<file path="src/rtl/pe_pkg.sv">
// Precision-mode encodings shared by the decomposable PE arithmetic blocks.
package pe_pkg;
    localparam int PRECISION_CONFIG_L = 2;
    localparam logic [PRECISION_CONFIG_L-1:0] PRECISION_CONFIG_8B  = 2'd0;
    localparam logic [PRECISION_CONFIG_L-1:0] PRECISION_CONFIG_16B = 2'd1;
    localparam logic [PRECISION_CONFIG_L-1:0] PRECISION_CONFIG_32B = 2'd2;
endpackage

</file>
<file path="src/rtl/divider_decomposable_if.sv">
// Operand/result handshake bundle for the decomposable divider.
interface divider_decomposable_if;
    import pe_pkg::*;

    logic                          in_vld;
    logic                          in_rdy;
    logic [31:0]                   in0;
    logic [31:0]                   in1;
    logic [PRECISION_CONFIG_L-1:0] mode;
    logic                          out_vld;
    logic                          out_rdy;
    logic [31:0]                   quotient;
    logic [31:0]                   remainder;
    logic [3:0]                    div_by_zero;

    modport master (
        output in_vld, in0, in1, mode, out_rdy,
        input  in_rdy, out_vld, quotient, remainder, div_by_zero
    );

    modport slave (
        input  in_vld, in0, in1, mode, out_rdy,
        output in_rdy, out_vld, quotient, remainder, div_by_zero
    );
endinterface

</file>
<file path="src/rtl/divider_decomposable.sv">
// Radix-2 restoring unsigned divider: one 32-bit, two 16-bit or four 8-bit
// divisions per operation on a shared, lane-partitioned shift/subtract datapath.
module divider_decomposable
    import pe_pkg::*;
#(
    parameter int EACH_PART_LEN = 8,
    parameter int N_PARTS       = 4
) (
    input logic                  clk,
    input logic                  rst,
    divider_decomposable_if.slave dif
);

    localparam int W  = EACH_PART_LEN;
    localparam int TW = W * N_PARTS;
    localparam int CW = $clog2(TW);

    if (N_PARTS != 4) begin : g_parts_check
        $error("divider_decomposable supports only N_PARTS == 4");
    end

    typedef enum logic [1:0] {IDLE, BUSY, DONE} state_t;

    state_t                        state_q, state_d;
    logic [CW-1:0]                 cnt_q, cnt_d;
    logic                          out_vld_q, out_vld_d;
    logic [TW-1:0]                 quotient_q, quotient_d;
    logic [TW-1:0]                 remainder_q, remainder_d;
    logic [N_PARTS-1:0]            dbz_q, dbz_d;

    logic [TW-1:0]                 rem_q, rem_d;
    logic [TW-1:0]                 dq_q, dq_d;
    logic [TW-1:0]                 dvs_q, dvs_d;
    logic [PRECISION_CONFIG_L-1:0] mode_q, mode_d;

    logic [TW-1:0]                 sh_a, diff_a, rem_nxt, dq_nxt;
    logic [N_PARTS-1:0]            ge_top;
    logic [N_PARTS-1:0]            dbz_calc;

    function automatic logic [CW-1:0] lane_last(input logic [PRECISION_CONFIG_L-1:0] m);
        case (m)
            PRECISION_CONFIG_8B:  return CW'(W - 1);
            PRECISION_CONFIG_16B: return CW'(2 * W - 1);
            default:              return CW'(TW - 1);
        endcase
    endfunction

    // Index of the most significant segment of the lane that owns segment k.
    function automatic int lane_top(input logic [PRECISION_CONFIG_L-1:0] m, input int k);
        case (m)
            PRECISION_CONFIG_8B:  return k;
            PRECISION_CONFIG_16B: return k | 1;
            default:              return N_PARTS - 1;
        endcase
    endfunction

    function automatic logic seg_start(input logic [PRECISION_CONFIG_L-1:0] m, input int k);
        case (m)
            PRECISION_CONFIG_8B:  return 1'b1;
            PRECISION_CONFIG_16B: return (k % 2) == 0;
            default:              return k == 0;
        endcase
    endfunction

    // One restoring iteration; borrows and shift bits are cut at lane boundaries.
    always_comb begin : p_iter
        logic         borrow;
        logic [W:0]   diff;
        logic [W-1:0] sh;
        logic         lane_ge;
        logic         dq_in;
        borrow  = 1'b0;
        diff    = '0;
        sh      = '0;
        lane_ge = 1'b0;
        dq_in   = 1'b0;
        sh_a    = '0;
        diff_a  = '0;
        ge_top  = '0;
        rem_nxt = '0;
        dq_nxt  = '0;
        for (int k = 0; k < N_PARTS; k++) begin
            if (seg_start(mode_q, k)) begin
                borrow = 1'b0;
                sh = {rem_q[k*W +: W-1], dq_q[lane_top(mode_q, k)*W + W-1]};
            end else begin
                sh = {rem_q[k*W +: W-1], rem_q[(k*W + TW - 1) % TW]};
            end
            diff   = {1'b0, sh} - {1'b0, dvs_q[k*W +: W]} - {{W{1'b0}}, borrow};
            borrow = diff[W];
            sh_a[k*W +: W]   = sh;
            diff_a[k*W +: W] = diff[W-1:0];
            // The bit shifted out of the lane MSB is the (W+1)-th remainder bit.
            ge_top[k] = rem_q[k*W + W-1] | ~borrow;
        end
        for (int k = 0; k < N_PARTS; k++) begin
            lane_ge = ge_top[lane_top(mode_q, k)];
            dq_in   = seg_start(mode_q, k) ? lane_ge : dq_q[(k*W + TW - 1) % TW];
            rem_nxt[k*W +: W] = lane_ge ? diff_a[k*W +: W] : sh_a[k*W +: W];
            dq_nxt[k*W +: W]  = {dq_q[k*W +: W-1], dq_in};
        end
    end

    always_comb begin : p_dbz
        dbz_calc = '0;
        case (mode_q)
            PRECISION_CONFIG_8B: begin
                for (int k = 0; k < N_PARTS; k++) begin
                    dbz_calc[k] = (dvs_q[k*W +: W] == '0);
                end
            end
            PRECISION_CONFIG_16B: begin
                dbz_calc[0] = (dvs_q[0 +: 2*W] == '0);
                dbz_calc[1] = (dvs_q[2*W +: 2*W] == '0);
            end
            default: dbz_calc[0] = (dvs_q == '0);
        endcase
    end

    always_comb begin : p_next
        state_d     = state_q;
        cnt_d       = cnt_q;
        out_vld_d   = out_vld_q;
        quotient_d  = quotient_q;
        remainder_d = remainder_q;
        dbz_d       = dbz_q;
        rem_d       = rem_q;
        dq_d        = dq_q;
        dvs_d       = dvs_q;
        mode_d      = mode_q;
        case (state_q)
            IDLE: begin
                if (dif.in_vld) begin
                    state_d = BUSY;
                    cnt_d   = lane_last(dif.mode);
                    rem_d   = '0;
                    dq_d    = dif.in0;
                    dvs_d   = dif.in1;
                    mode_d  = dif.mode;
                end
            end
            BUSY: begin
                rem_d = rem_nxt;
                dq_d  = dq_nxt;
                cnt_d = cnt_q - CW'(1);
                if (cnt_q == '0) begin
                    state_d     = DONE;
                    out_vld_d   = 1'b1;
                    quotient_d  = dq_nxt;
                    remainder_d = rem_nxt;
                    dbz_d       = dbz_calc;
                end
            end
            DONE: begin
                if (dif.out_rdy) begin
                    state_d   = IDLE;
                    out_vld_d = 1'b0;
                end
            end
            default: state_d = IDLE;
        endcase
    end

    always_ff @(posedge clk or posedge rst) begin
        if (rst) begin
            state_q     <= IDLE;
            cnt_q       <= '0;
            out_vld_q   <= 1'b0;
            quotient_q  <= '0;
            remainder_q <= '0;
            dbz_q       <= '0;
        end else begin
            state_q     <= state_d;
            cnt_q       <= cnt_d;
            out_vld_q   <= out_vld_d;
            quotient_q  <= quotient_d;
            remainder_q <= remainder_d;
            dbz_q       <= dbz_d;
        end
    end

    // Working registers carry no reset: they are always reloaded on accept.
    always_ff @(posedge clk) begin
        rem_q  <= rem_d;
        dq_q   <= dq_d;
        dvs_q  <= dvs_d;
        mode_q <= mode_d;
    end

    assign dif.in_rdy      = (state_q == IDLE) & ~rst;
    assign dif.out_vld     = out_vld_q;
    assign dif.quotient    = quotient_q;
    assign dif.remainder   = remainder_q;
    assign dif.div_by_zero = dbz_q;

endmodule

</file>
<file path="src/flat_wrapper.sv">
// flat-port wrapper written by rule: the top's interface ports become plain ports
module divider_decomposable_flat import pe_pkg::*;
#(
    parameter int EACH_PART_LEN = 8,
    parameter int N_PARTS       = 4
)
  (clk, rst, dif_in_vld, dif_in0, dif_in1, dif_mode, dif_out_rdy, dif_in_rdy, dif_out_vld, dif_quotient, dif_remainder, dif_div_by_zero);
  divider_decomposable_if dif_i ();
  input logic clk;
  input logic rst;
  input wire logic [$bits(dif_i.in_vld)-1:0] dif_in_vld;
  input wire logic [$bits(dif_i.in0)-1:0] dif_in0;
  input wire logic [$bits(dif_i.in1)-1:0] dif_in1;
  input wire logic [$bits(dif_i.mode)-1:0] dif_mode;
  input wire logic [$bits(dif_i.out_rdy)-1:0] dif_out_rdy;
  output wire logic [$bits(dif_i.in_rdy)-1:0] dif_in_rdy;
  output wire logic [$bits(dif_i.out_vld)-1:0] dif_out_vld;
  output wire logic [$bits(dif_i.quotient)-1:0] dif_quotient;
  output wire logic [$bits(dif_i.remainder)-1:0] dif_remainder;
  output wire logic [$bits(dif_i.div_by_zero)-1:0] dif_div_by_zero;
  assign dif_i.in_vld = dif_in_vld;
  assign dif_i.in0 = dif_in0;
  assign dif_i.in1 = dif_in1;
  assign dif_i.mode = dif_mode;
  assign dif_i.out_rdy = dif_out_rdy;
  assign dif_in_rdy = dif_i.in_rdy;
  assign dif_out_vld = dif_i.out_vld;
  assign dif_quotient = dif_i.quotient;
  assign dif_remainder = dif_i.remainder;
  assign dif_div_by_zero = dif_i.div_by_zero;
  divider_decomposable #(.EACH_PART_LEN(EACH_PART_LEN), .N_PARTS(N_PARTS)) u_core (.clk(clk), .rst(rst), .dif(dif_i));
endmodule
</file>
<file path="config.mk">
export PLATFORM = asap7
export DESIGN_NAME = divider_decomposable_flat
export DESIGN_NICKNAME = d
export VERILOG_FILES = /design/src/rtl/pe_pkg.sv /design/src/rtl/divider_decomposable_if.sv /design/src/rtl/divider_decomposable.sv /design/src/flat_wrapper.sv
export SDC_FILE = /design/constraint.sdc
export NUM_CORES = 1
export LEC_CHECK = 0
export BUFFER_PORTS_ARGS = -buffer_cell BUFx2_ASAP7_75t_R
export CORE_ASPECT_RATIO = 0.6
export CORE_MARGIN = 1
export CORE_UTILIZATION = 42
export CORNER = BC
export DETAILED_ROUTE_END_ITERATION = 7
export PLACE_DENSITY_LB_ADDON = 0.25
export SKIP_LAST_GASP = 1
export SLEW_MARGIN = 20
export SYNTH_ARGS = -nofsm -noshare
export SYNTH_HDL_FRONTEND = slang
export SYNTH_SLANG_ARGS = --single-unit
export TNS_END_PERCENT = 20
</file>
<file path="constraint.sdc">
# times in ps, capacitances in fF
create_clock -name clk -period 1045 [get_ports clk]
set_input_delay 156.75 -clock clk [delete_from_list [all_inputs] [get_ports clk]]
set_output_delay 156.75 -clock clk [all_outputs]
set_load 5 [all_outputs]
</file>
# == Yosys cells after proc, flatten, opt, wreduce, memory -nomap -nowiden ==
# Index checks and enable logic that the tools add are counted.
# totals
register_bits,174
input_bits,70
out_inout_bits,70
word_cells,128
# op_classes
n_addsub,16
order_cmp,7
eq_ne,7
muxes,59
n_bitwise,10
n_reduce_logical,19
# ops
op,count
$lt 32x7->1 const B,4
$pmux 32 s2,2
$sub 32x2->32 const B,4
$add 32x5->32 const B,3
$mux 29,3
$mux 32,2
$sub 8x8->9,4
$logic_not 16->1,2
$logic_not 32->1,1
$logic_not 8->1,4
$mux 8,4
$mux 1,28
$sub 9x1->9,3
$bmux 1 s5,4
$pmux 5 s2,2
$mux 2,5
$lt 2x3->1 const B,3
$add 5x4->6 const B,1
$bmux 1 s2,3
$eq 2x1->1 const B,3
$logic_not 2->1,3
$pmux 1 s2,3
$pmux 2 s3,1
$reduce_and 2->1,3
13 further kinds,23

# == Depth between registers and ports, before layout ==
# Gate-level depths: netlist of the first run.
# depth
ltp_word,23
depth_mapped,42
mapped_depth_nobuf,41

# == Least setup slack after synthesis of the first run ==
# No wires, ideal clock.
# synth_path
kind,reg-to-reg
from,reg u_core.mode_q[0]
to,reg u_core.rem_q[31]
setup_ps,9.2
t_arrival_ps,838.1
path_slack_ps,197.7
stages_incl_launch_ff,43
cell_sequence,DFFHQNx1 BUFx2 INVx1 AO21x1 AO21x1 NAND2x1 FAx1 AO21x1 AO221x1 AND2x2 MAJx2 AO21x1 AND3x1 FAx1 INVx1 FAx1 NOR2x1 AOI221x1 [... 7 more ...] MAJx2 OA21x2 MAJx2 MAJx2 AND2x2 FAx1 INVx1 FAx1 NAND2x1 OA211x2 AO221x1 AND2x2 FAx1 XNOR2x2 XNOR2x2 AND2x2 XNOR2x2 AO32x1
# synth_via
elab_chain_cells,20
elab_cells_between_ends,42
classes_between,add/sub: 13; eq/ne: 1; mux: 24; bitwise: 2; reduce/logical: 2
# synth_rtl
item,line_no,rtl
"start, declared",divider_decomposable.sv:34,"logic [PRECISION_CONFIG_L-1:0] mode_q, mode_d;"
"start signal, assigned",divider_decomposable.sv:187,mode_q <= mode_d;
$eq 2x1->1 / $logic_not 2->1 (equally long branches),"divider_decomposable.sv:50, divider_decomposable.sv:58",
$reduce_or 2->1 (no line),-,
$mux 2,divider_decomposable.sv:50,case (m)
$mux 29,divider_decomposable.sv:83,"if (seg_start(mode_q, k)) begin"
$add 32x5->32,divider_decomposable.sv:85,"sh = {rem_q[k*W +: W-1], dq_q[lane_top(mode_q, k)*W + W-1]};"
$sub 32x2->32,divider_decomposable.sv:85,
$bmux 1 s5,divider_decomposable.sv:85,
$mux 1 (not written as such) (2 in series),divider_decomposable.sv:85,
[... 3 more ...],-,
$mux 1,divider_decomposable.sv:83,
$sub 9x1->9,divider_decomposable.sv:89,"diff = {1'b0, sh} - {1'b0, dvs_q[k*W +: W]} - {{W{1'b0}}, borrow};"
$mux 1,divider_decomposable.sv:83,
$sub 9x1->9 (*),divider_decomposable.sv:89,
$not 1->1,divider_decomposable.sv:94,ge_top[k] = rem_q[k*W + W-1] | ~borrow;
$or 1x1->1,divider_decomposable.sv:94,
$mux 8 (*),divider_decomposable.sv:99,rem_nxt[k*W +: W] = lane_ge ? diff_a[k*W +: W] : sh_a[k*W +: W];
$pmux 32 s2 (*),divider_decomposable.sv:131,case (state_q)
"end signal, assigned",divider_decomposable.sv:184,rem_q <= rem_d;
"end, declared",divider_decomposable.sv:31,"logic [TW-1:0] rem_q, rem_d;"
# Mark *: on every way between the ends. The rest lies on a longest branch, timed or not. The select of a mux whose other input is x is not followed.
# A chain may end at the register's enable or synchronous reset.

# == Worst setup path in the final report of the first run ==
# layout_path
from,reg u_core.mode_q[1]
to,reg u_core.remainder_q[3] (netlist: u_core.dif.remainder[3])
# layout_via
elab_chain_cells,22
elab_cells_between_ends,50
classes_between,add/sub: 13; eq/ne: 1; mux: 26; bitwise: 8; reduce/logical: 2
# layout_rtl
item,line_no,rtl
$eq 2x1->1 / $logic_not 2->1 (equally long branches),"divider_decomposable.sv:50, divider_decomposable.sv:58",
$reduce_or 2->1 (no line),-,
$mux 2,divider_decomposable.sv:50,
$mux 29,divider_decomposable.sv:83,
$add 32x5->32,divider_decomposable.sv:85,
$sub 32x2->32,divider_decomposable.sv:85,
$bmux 1 s5,divider_decomposable.sv:85,
$mux 1 (not written as such) (2 in series),divider_decomposable.sv:85,
[... 4 more ...],-,
$sub 9x1->9,divider_decomposable.sv:89,
$mux 1,divider_decomposable.sv:83,
$sub 9x1->9,divider_decomposable.sv:89,
$not 1->1,divider_decomposable.sv:94,
$or 1x1->1,divider_decomposable.sv:94,
$bmux 1 s2,divider_decomposable.sv:97,"lane_ge = ge_top[lane_top(mode_q, k)];"
$mux 1 (not written as such) (2 in series),divider_decomposable.sv:97,
$mux 8 (*),divider_decomposable.sv:99,
"end signal, assigned",divider_decomposable.sv:177,remainder_q <= remainder_d;
"end, declared",divider_decomposable.sv:28,"logic [TW-1:0] remainder_q, remainder_d;"
# Marked as above.

==> results list, run 1 <==
- The run finished with clean final reports.
- In this run the critical register-to-register path is launched from u_core.mode_q[1].
- The floorplan has 51 rows.
* Final TNS setup: 0 ps
* Area post-placement: 148 µm²
- Detailed-router iteration count before antenna repair: 4
- In this run the deepest clock path goes through 2 buffers.
- Kind of end point of the critical path: flop
- In this run the worst hold path is classified as reg2reg.
- The synthesized netlist contains 42 unique library cells.
- Routed WL: 2.98 mm
* Summed area of non-filler cells in the final layout: 156 µm²
* Path depth of the worst reg2reg path: 39
* Reg-to-Reg End: u_core.dif.remainder[3]
- In the routed design, unresolved DRC markers number 0.
* Number of design-rule violations left by the first detailed-router iteration: 245
* Post-CTS repair timing setup buffer count: 0
- Post-route fraction of the period consumed by the critical path: 87.8%
- The smallest clock period supported by the final layout is computed as 917 ps.
- The worst setup path is launched from a flop.
- Final Slew Violations: 0
* Achievable Freq: 1090 MHz
* Setup slack at placement: 132 ps
- Floorplan die width: 25.3 µm
* # resized after CTS: 0
- Core box area: 320 µm²
- Final number of setup-violating endpoints: 0
* Total global-route track usage: 9.03%
- Total Die Area: 403 µm²
- Input and output buffers added on the ports amount to 139.
* RSZ-0062 raised after global routing: no
- Total of flip-flops plus latches after synthesis: 174
- After synthesis the cells add up to 136 µm².
- Largest net degree at the start of global routing: 98
* Hold buffer count at cts: 0
* DR vias: 9,419
- Max-cap violations: 0
- Final Net Count: 1,252
* Cell occurring most often along the worst timing path: FAx1_ASAP7_75t_R
* Seq/Total Area, Yosys: 42.1%
* R2R setup slack: 128 ps
- The via count of the first global-routing pass came to 8,666.
* Via/cell ratio: 7.34
- Arrival time of the worst setup path: 960 ps
- In this run the number of H-tree levels came out at 4.
- Antenna Violating Nets Remaining: 0
* Worst-path clk slew: 11 ps
- After detailed routing, the average wire length per cell comes to 2.32 µm.
- The post-route netlist has 36.5% of its cells at a drive strength greater than 1.
* Fill cell instance count of the final layout: 1,675
* Crit path largest cell delay: 70 ps
* Num CTS Buffers: 17
* Fraction of registers with async set or reset after synthesis: 43.7%
- Cell at the slowest stage of the critical path: DFFHQNx1_ASAP7_75t_R
- For this run the aggregate overflow at the end of global routing stands at 0.
- Die Y: 16.0 µm
- Post-route setup slack: 128 ps
* Req. time, crit path: 1088 ps
- Max-slew headroom at the worst pin: 25.2%
- The most used flip-flop cell after synthesis is DFFHQNx1_ASAP7_75t_R.
* Crit path launch: u_core.mode_q[1]
* Warnings from Yosys: 1
- Final clock skew: 5.33 ps
- Post-synthesis average cell area: 0.138 µm²
- Actual transition at the worst max-transition pin: 240 ps
- TritonCTS built the clock tree.
- 140 I/O pins were placed.
- From synthesis to final layout, the design area changed by 14.6%.
- For this design, the sink count on the clock tree is 174.
* Placer congestion estimate: 0.553
* Timing endpoint of the critical path: u_core.dif.remainder[3]
* Clock insertion delay at the later pin of the skew report: 61 ps
- Cell at the root of the clock tree: BUFx8_ASAP7_75t_R
* Final core area utilization: 48.8%
* Starting density of the core: 42.6%
* Antenna diode count: 0
* Global-route wire length before repair: 4.54 mm
* Maximum fanout along the worst path: 17
- The final number of hold-violating endpoints is 0.
* Category of the critical setup timing path: reg2reg
- Total half-perimeter wirelength after legalization and detailed placement: 2.10 mm
- Post-Synthesis Cells: 988
state kept, by name, indices dropped and copies added (netlist names), 4 cells and up:
register,flops
u_core.cnt_q,5
u_core.dif.div_by_zero,4
u_core.dif.quotient,32
u_core.dif.remainder,32
u_core.dq_q,32
u_core.dvs_q,32
u_core.rem_q,32
metrics by stage:
step,hold WS (ps),cells
3_3_place_gp,37.5,1249
3_5_place_dp,37.6,1249
6_report,37.3,1283
4_1_cts,37.1,1281
5_1_grt,38.2,1283
2_1_floorplan,36.4,1063
cell families (layout without fill, tap and decap cells):
logic type               count (synthesis)  after routing  synth area share (%)
flip-flops                             174            174                  42.1
other                                    1             76                0.0321
AND/OR/NAND/NOR                        257            257                  16.9
XOR/XNOR                                51             51                  6.07
adder cells (fa/ha/maj)                 25             25                  3.16
AO/OA/AOI/OAI                          292            292                  24.2
buffers and inverters                  188            306                  7.56
final cells by class:
cell class | count | area [µm²] | share of cell area, %
repair buffers | 144 | 10.7 | 6.88
multi-input cells | 625 | 68.7 | 44.0
clock buffers | 26 | 6.82 | 4.37
tie cells | 76 | 3.32 | 2.13
flip-flops and latches | 174 | 57.4 | 36.7
clock inverters | 6 | 0.525 | 0.336
well taps | 102 | 2.97 | 1.90
inverters | 130 | 5.70 | 3.65
synthesized netlist by cell type, types with 7 or more instances:
cell	n	area share, %
AND2x2_ASAP7_75t_R	85	5.5
AND3x1_ASAP7_75t_R	18	1.2
AO21x1_ASAP7_75t_R	73	4.7
AO221x1_ASAP7_75t_R	7	0.75
AOI21x1_ASAP7_75t_R	64	5.5
BUFx2_ASAP7_75t_R	54	2.9
DFFASRHQNx1_ASAP7_75t_R	76	21
DFFHQNx1_ASAP7_75t_R	98	21
FAx1_ASAP7_75t_R	14	2.1
INVx1_ASAP7_75t_R	130	4.2
MAJx2_ASAP7_75t_R	11	1.1
NAND2x1_ASAP7_75t_R	91	5.8
NOR2x1_ASAP7_75t_R	17	1.1
OA211x2_ASAP7_75t_R	45	3.9
OA21x2_ASAP7_75t_R	52	3.9
OAI22x1_ASAP7_75t_R	28	3.0
OR2x2_ASAP7_75t_R	8	0.51
OR3x1_ASAP7_75t_R	16	1.0
XNOR2x2_ASAP7_75t_R	37	4.4
XOR2x2_ASAP7_75t_R	8	0.94
worst min path at each step:
stage / start / endpoint / cells after the start
after floorplan: u_core.rem_q[16] / u_core.rem_q[16] / 1
after global placement: u_core.rem_q[16] / u_core.rem_q[16] / 1
after detailed placement: u_core.rem_q[16] / u_core.rem_q[16] / 1
after CTS: u_core.dq_q[16] / u_core.dq_q[17] / 1
after global routing: u_core.dq_q[16] / u_core.dq_q[17] / 1
final: u_core.dq_q[8] / u_core.dq_q[9] / 1
layer usage:
layer	part of all wire, %	track usage (%)	wire length, µm
M2	45	23.0	1340
M3	43	15.7	1270
M4	8.7	3.22	259
M5	3.5	2.51	104
M6	0	0	0
M7	0	0	0
worst max-delay path, delay by kind of cell, from the launching register on:
family          cells  cell delay, ps
simple gates        9             177
flops               1              70
fa+ha+maj          12             273
buf+inv             4              63
compound gates     13             280
xor+xnor            1              21
layout by cell type, fill, tap and decap left out, drive strengths merged, types with 11 or more instances in the layout:
master and n:
BUF 170, INV 136, DFFHQN 98, NAND2 91, AND2 85, DFFASRHQN 76
TIEHI 76, AO21 73, AOI21 64, OA21 52, OA211 45, XNOR2 43
OAI22 28, AND3 19, NOR2 17, OR3 17, FA 14, MAJ 11
Power of run 1 is left out: the tool's default activity adds up to more than one toggle a clock period on the data nets, which glitch-free logic cannot reach.
==> run 2: changes to the inputs <==
Settings changed: CTS_BUF_LIST set to BUFx8_ASAP7_75t_R, MAX_ROUTING_LAYER set to M5.
==> run 2 against run 1 <==
Critical path depth did not move; non-clock buffer count did not move; final area fell by 2.0%; core utilization fell by 0.99 points; register-to-register slack improved by 4 ps; fmax rose by 0.41%; critical endpoint is now u_core.dif.remainder[4]; largest cell class unchanged.
==> results list, run 2 (synthesis gave the netlist of run 1 again) <==
- The average routed wire per standard cell is 2.32 µm (-0.34%).
- The final number of hold-violating endpoints was 0 (unchanged).
- Most frequent standard cell in the layout excluding fill and tap cells: BUFx2_ASAP7_75t_R
- Layout cell share with drive strength beyond 1: 36.2% (-0.25 points)
* Final Net Count: 1,252 (unchanged)
* Final Slew Violations: 0 (unchanged)
* Kind of end point of the critical path: flop
- The data required time at the worst endpoint came to 1079 ps (-9 ps).
* Boundary pin count: 140 (unchanged)
- Final clock skew: 4.56 ps (-0.772 ps)
- The filler cell count was 1,702 (+1.6%).
* Depth of the CTS H-tree: 4 (unchanged)
* Actual transition at the worst max-transition pin: 231 ps (-8.48 ps)
* Achievable Freq: 1090 MHz (+0.41%)
- Clk sinks: 174 (unchanged)
* Area taken by multi-input logic gates: 68.7 µm² (unchanged)
- The longest individual stage delay on the worst path is 72 ps (about the same).
* # resized after CTS: 0 (unchanged)
- Category of the critical setup timing path: reg2reg
- The number of port buffers is 139 (unchanged).
- The die width came to 25.3 µm (unchanged).
- The residual overflow from global routing is 0 (unchanged).
- Critical path launch point type: flop
- TritonCTS built the clock tree.
- The ratio of final minimum period to clock period is 87.4% (-0.36 points).
- Final worst path period need: 913 ps (-3.73 ps)
- Clock tree synthesis selected as its root buffer the cell BUFx8_ASAP7_75t_R.
- The count of max-cap constraint violations was 0 (unchanged).
* Antenna diode count: 0 (unchanged)
* Largest net degree at the start of global routing: 98 (unchanged)
- The remaining routing DRC violations was 0 (unchanged).
- Max Buffers Root-to-Sink: 2 (unchanged)
* Die Y: 16.0 µm (unchanged)
- Final core area utilization: 47.9% (-0.99 points)
- The cts-stage hold buffer count came to 0 (unchanged).
- Post-CTS repair timing setup buffer count: 0 (unchanged)
- Final number of setup-violating endpoints: 0 (unchanged)
- Starting density of the core: 42.6% (unchanged)
- Core box area: 320 µm² (unchanged)
- Antenna Violating Nets Remaining: 0 (unchanged)
- Routed WL: 2.97 mm (-0.34%)
- Worst-path clk slew: 17 ps (+6 ps)
* Num CTS Buffers: 17 (unchanged)
* Row count: 51 (unchanged)
- The worst hold path belongs to the class reg2reg.
* Arrival time of the worst setup path: 948 ps (-13 ps)
- Clock insertion delay at the later pin of the skew report: 51 ps (-11 ps)
- The via count of the first global-routing pass came to 8,521 (-1.7%).
- The total negative slack for setup checks came to 0 ps (unchanged).
- Global-route wire length before repair: 4.56 mm (+0.44%)
- Number of design-rule violations left by the first detailed-router iteration: 216 (-12%)
* Highest-count cells in the layout ignoring fill and taps: BUFx2_ASAP7_75t_R, INVx1_ASAP7_75t_R, DFFHQNx1_ASAP7_75t_R
- The overall routing resource usage came to 11.8% (+2.7 points).
- The last weighted congestion value of the routability-driven placer is 0.596 (+7.7%).
- The combined flip-flop and latch cell area was 57.4 µm² (unchanged).
* Length of routed wiring on M2: 1.39 mm (+3.7%)
- Status: completed
- Via/cell ratio: 7.31 (-0.46%)
- Detailed-router iteration count before antenna repair: 4 (unchanged)
- The cell that appears most often on the critical path is FAx1_ASAP7_75t_R.
- Maximum fanout along the worst path: 17 (unchanged)
* Synthesis-to-layout area growth: 12.3%
- The number of vias in the routed layout was 9,376 (-0.46%).
- The amount of wire on M4 after detailed routing is 213 µm (-18%).
* Total length of routed M3 wires: 1.25 mm (-1.4%)
- RSZ-0062 raised after global routing: no
- Cell at the slowest stage of the critical path: DFFHQNx1_ASAP7_75t_R
- Max-slew headroom at the worst pin: 27.8% (+2.7 points)
* Total half-perimeter wirelength after legalization and detailed placement: 2.10 mm (-0.15%)
* Total Die Area: 403 µm² (unchanged)
run 2: path summary, 6_finish.rpt:
path,start,end,slack (ps),depth (start not counted)
max,u_core.mode_q[1],u_core.dif.remainder[4],132,39
min,u_core.dq_q[16],u_core.dq_q[17],35,1
max reg2reg,u_core.mode_q[1],u_core.dif.remainder[4],132,39
min reg2reg,u_core.dq_q[16],u_core.dq_q[17],35,1
max in group asynchronous,rst,u_core.dif.remainder[10],811,3
min in group asynchronous,rst,u_core.dif.quotient[2],122,2
run 2: worst max-delay path, delay by kind of cell (launching register included):
kind | cells | cell delay (ps)
flops | 1 | 72
compound gates | 13 | 280
xor+xnor | 1 | 21
simple gates | 9 | 177
fa+ha+maj | 12 | 272
buf+inv | 4 | 64
run 2: through the flow:
step	setup slack [ps]	instance area (µm²)	hold WS, ps	cells
after floorplan	198	140	36.4	1063
after global placement	145	148	37.5	1249
after detailed placement	130	148	37.5	1249
after CTS	134	153	37.1	1281
after global routing	98.8	153	36.2	1283
final	132	153	34.7	1283
run 2: final cells by class:
cell class | instances | share of cell area (%)
clock buffers | 19 | 2.17
clock inverters | 13 | 0.610
inverters | 130 | 3.73
multi-input cells | 625 | 44.9
flip-flops and latches | 174 | 37.5
well taps | 102 | 1.94
tie cells | 76 | 2.17
repair buffers | 144 | 6.98
run 2: layer usage:
metal	up-vias	GRT usage (%)	part of all wire [%]
M1	3527	-	-
M2	5278	23.9	47
M3	457	15.7	42
M4	114	2.19	7.2
M5	0	2.67	3.6
M6	0	-	0
M7	-	-	0
Power of run 2 is left out for the same reason.
==> run 3: changes to the inputs <==
--- a/config.mk
+++ b/config.mk
@@ -9,5 +9,5 @@
 export CORE_ASPECT_RATIO = 0.6
 export CORE_MARGIN = 1
-export CORE_UTILIZATION = 42
+export CORE_UTILIZATION = 37
 export CORNER = BC
 export CTS_BUF_LIST = BUFx8_ASAP7_75t_R
==> constraint.sdc (replaced) <==
# times in ps, capacitances in fF
create_clock -name clk -period 1045 [get_ports clk]
set_input_delay 156.75 -clock clk [delete_from_list [all_inputs] [get_ports clk]]
set_output_delay 156.75 -clock clk [all_outputs]
set_load 2 [all_outputs]
==> run 3 against run 2 <==
Flip-flop and latch count unchanged; die area grew 12%; first-iteration DRC count rose by 7.4%; critical path depth unchanged; core utilization shrank 5.1 points; clock skew fell by 0.39 ps; sequential share of layout area fell by 0.30 points; wire length grew 1.8%; setup slack lost 4.1 ps; final area is 0.81% higher.
==> results list, run 3 (synthesis gave the netlist of run 1 again) <==
- Crit path largest cell delay: 72 ps (about the same)
- The overall routed net length is 3.02 mm (+1.8%).
- The slowest stage of the critical path is the DFFHQNx1_ASAP7_75t_R cell.
- Origin of the worst min-delay path: u_core.dq_q[8]
* Placer congestion estimate: 0.617 (+3.6%)
* Crit path launch: u_core.mode_q[1]
- The arrival time at the worst endpoint is 951 ps (+3 ps).
* Status: completed
- The number of antenna diodes is 0 (unchanged).
* Final Net Count: 1,253 (+0.080%)
- The root buffer cell chosen for the clock tree is BUFx8_ASAP7_75t_R.
* Num CTS Buffers: 17 (unchanged)
- Core box area: 361 µm² (+13%)
* Row count: 54 (+5.9%)
- The remaining routing DRC violations was 0 (unchanged).
* Summed area of non-filler cells in the final layout: 154 µm² (+0.81%)
- Final TNS setup: 0 ps (unchanged)
- The top fanout value on the critical path came to 17 (unchanged).
- Highest layer used for signal routing: M5
- Leaving out fill and tap cells, the most frequent cells in the layout are BUFx2_ASAP7_75t_R, INVx1_ASAP7_75t_R, DFFHQNx1_ASAP7_75t_R.
- Clock insertion delay at the later pin of the skew report: 50 ps (about the same)
- Fill cell instance count of the final layout: 1,787 (+5.0%)
* Hold path depth: 1 (unchanged)
* Total length of routed M3 wires: 1.24 mm (-1.4%)
- The remaining antenna violation count after routing came to 0 (unchanged).
- Hold violation count in the final report: 0 (unchanged)
- Boundary pin count: 140 (unchanged)
* Cell occurring most often along the worst timing path: FAx1_ASAP7_75t_R
- Final Slew Violations: 0 (unchanged)
- The ratio of final minimum period to clock period is 87.8% (+0.39 points).
- The final critical delay including setup and external delays came to 917 ps (+4.11 ps).
- The number of buffers on the longest clock path was 2 (unchanged).
- Layout cell share with drive strength beyond 1: 36.5% (+0.31 points)
* Path depth of the worst reg2reg path: 39 (unchanged)
- Detailed-router iteration count before antenna repair: 4 (unchanged)
- Total Die Area: 451 µm² (+12%)
- The post-CTS repair timing setup buffer count is 0 (unchanged).
* Max-cap violations: 0 (unchanged)
- Hold-critical path endpoint: u_core.dq_q[9]
* Min-delay worst type: reg2reg
- Global-route wire length before repair: 4.63 mm (+1.6%)
- Die Y: 16.9 µm (+5.7%)
- Routed wire length per instance: 2.34 µm (+1.2%)
- The peak clock frequency supported by timing was 1090 MHz (-0.45%).
- The worst max-slew margin expressed relative to the limit came to 5.37% (-22 points).
* Clk sinks: 174 (unchanged)
* Area post-placement: 149 µm² (+0.22%)
- Depth of the CTS H-tree: 4 (unchanged)
- The half-perimeter wire length after detailed placement was 2.15 mm (+2.5%).
- The wire length on M2 came to 1.45 mm (+4.2%).
- The cts-stage hold buffer count was 0 (unchanged).
* Largest net degree at the start of global routing: 98 (unchanged)
* Detailed-routed wire length on M4: 223 µm (+4.7%)
- TritonCTS built the clock tree.
* Vias in the first global route: 8,586 (+0.76%)
* Synthesis-to-layout area growth: 13.2%
- The initial core utilization is 37.8% (-4.8 points).
* Final number of setup-violating endpoints: 0 (unchanged)
- The combined flip-flop and latch cell area was 57.4 µm² (unchanged).
* RSZ-0062 raised after global routing: no
- In this run the critical register-to-register path is captured at u_core.dif.remainder[6].
- The overall routing resource usage came to 10.7% (-1.0 points).
* Req. time, crit path: 1079 ps (about the same)
* Actual transition at the worst max-transition pin: 303 ps (+71.8 ps)
- The number of violations reported at the end of detailed-routing iteration 0 is 232 (+7.4%).
- STA classifies the critical path startpoint as a flop.
* Overflow after GRT: 0 (unchanged)
- Via/cell ratio: 7.26 (-0.66%)
- Port Buffer Count: 139 (unchanged)
- Floorplan die width: 26.8 µm (+6.0%)
- Final core area utilization: 42.8% (-5.1 points)
- Area taken by multi-input logic gates: 68.7 µm² (unchanged)
* Final clock skew: 4.17 ps (-0.385 ps)
- The critical path in this run is classified as reg2reg.
- The worst setup path is captured at a flop.
- The worst register-to-register path begins at u_core.mode_q[1].
- The slack of the worst reg-to-reg path came to 128 ps (-4 ps).
* Most frequent standard cell in the layout excluding fill and tap cells: BUFx2_ASAP7_75t_R
- DR vias: 9,365 (-0.12%)
- Worst-path clk slew: 15 ps (-2 ps)
- # resized after CTS: 0 (unchanged)
run 3: through the flow:
step / hold slack [ps] / setup WS (ps) / instances
after global routing: 38.4 / 93.6 / 1290
final: 36.8 / 128 / 1290
after detailed placement: 37.7 / 130 / 1256
after CTS: 37.4 / 131 / 1288
after floorplan: 36.4 / 198 / 1063
after global placement: 37.4 / 144 / 1256
run 3: layout make-up:
cell class | instances | area share, %
flip-flops and latches | 174 | 37.2
tie cells | 76 | 2.16
multi-input cells | 625 | 44.5
repair buffers | 145 | 7.08
clock inverters | 14 | 1.26
clock buffers | 18 | 2.04
inverters | 130 | 3.70
well taps | 108 | 2.04
run 3: how the worst max path moves through the flow:
stage,cells past startpoint,end,slack (ps)
finish,39,u_core.dif.remainder[6],128
global route,39,u_core.dif.remainder[6],94
CTS,41,u_core.rem_q[31],131
detailed placement,41,u_core.rem_q[31],130
floorplan,42,u_core.rem_q[31],198
global placement,41,u_core.rem_q[31],144
run 3: critical path: cells and delay by family, from the launching register on:
family / cells / cell delay (ps)
adders and majority gates: 12 / 275
AOI/OAI and AO/OA: 13 / 283
buffers and inverters: 4 / 63
DFF: 1 / 72
xor gates and xnor gates: 1 / 21
and+or+nand+nor: 9 / 176
run 3: layer usage:
| metal | global-route usage, % | up-vias |
|---|---|---|
| M6 | - | 0 |
| M2 | 22.3 | 5261 |
| M5 | 2.15 | 0 |
| M1 | - | 3531 |
| M4 | 2.78 | 111 |
| M7 | - | - |
| M3 | 13.6 | 462 |
Power of run 3 is left out for the same reason.
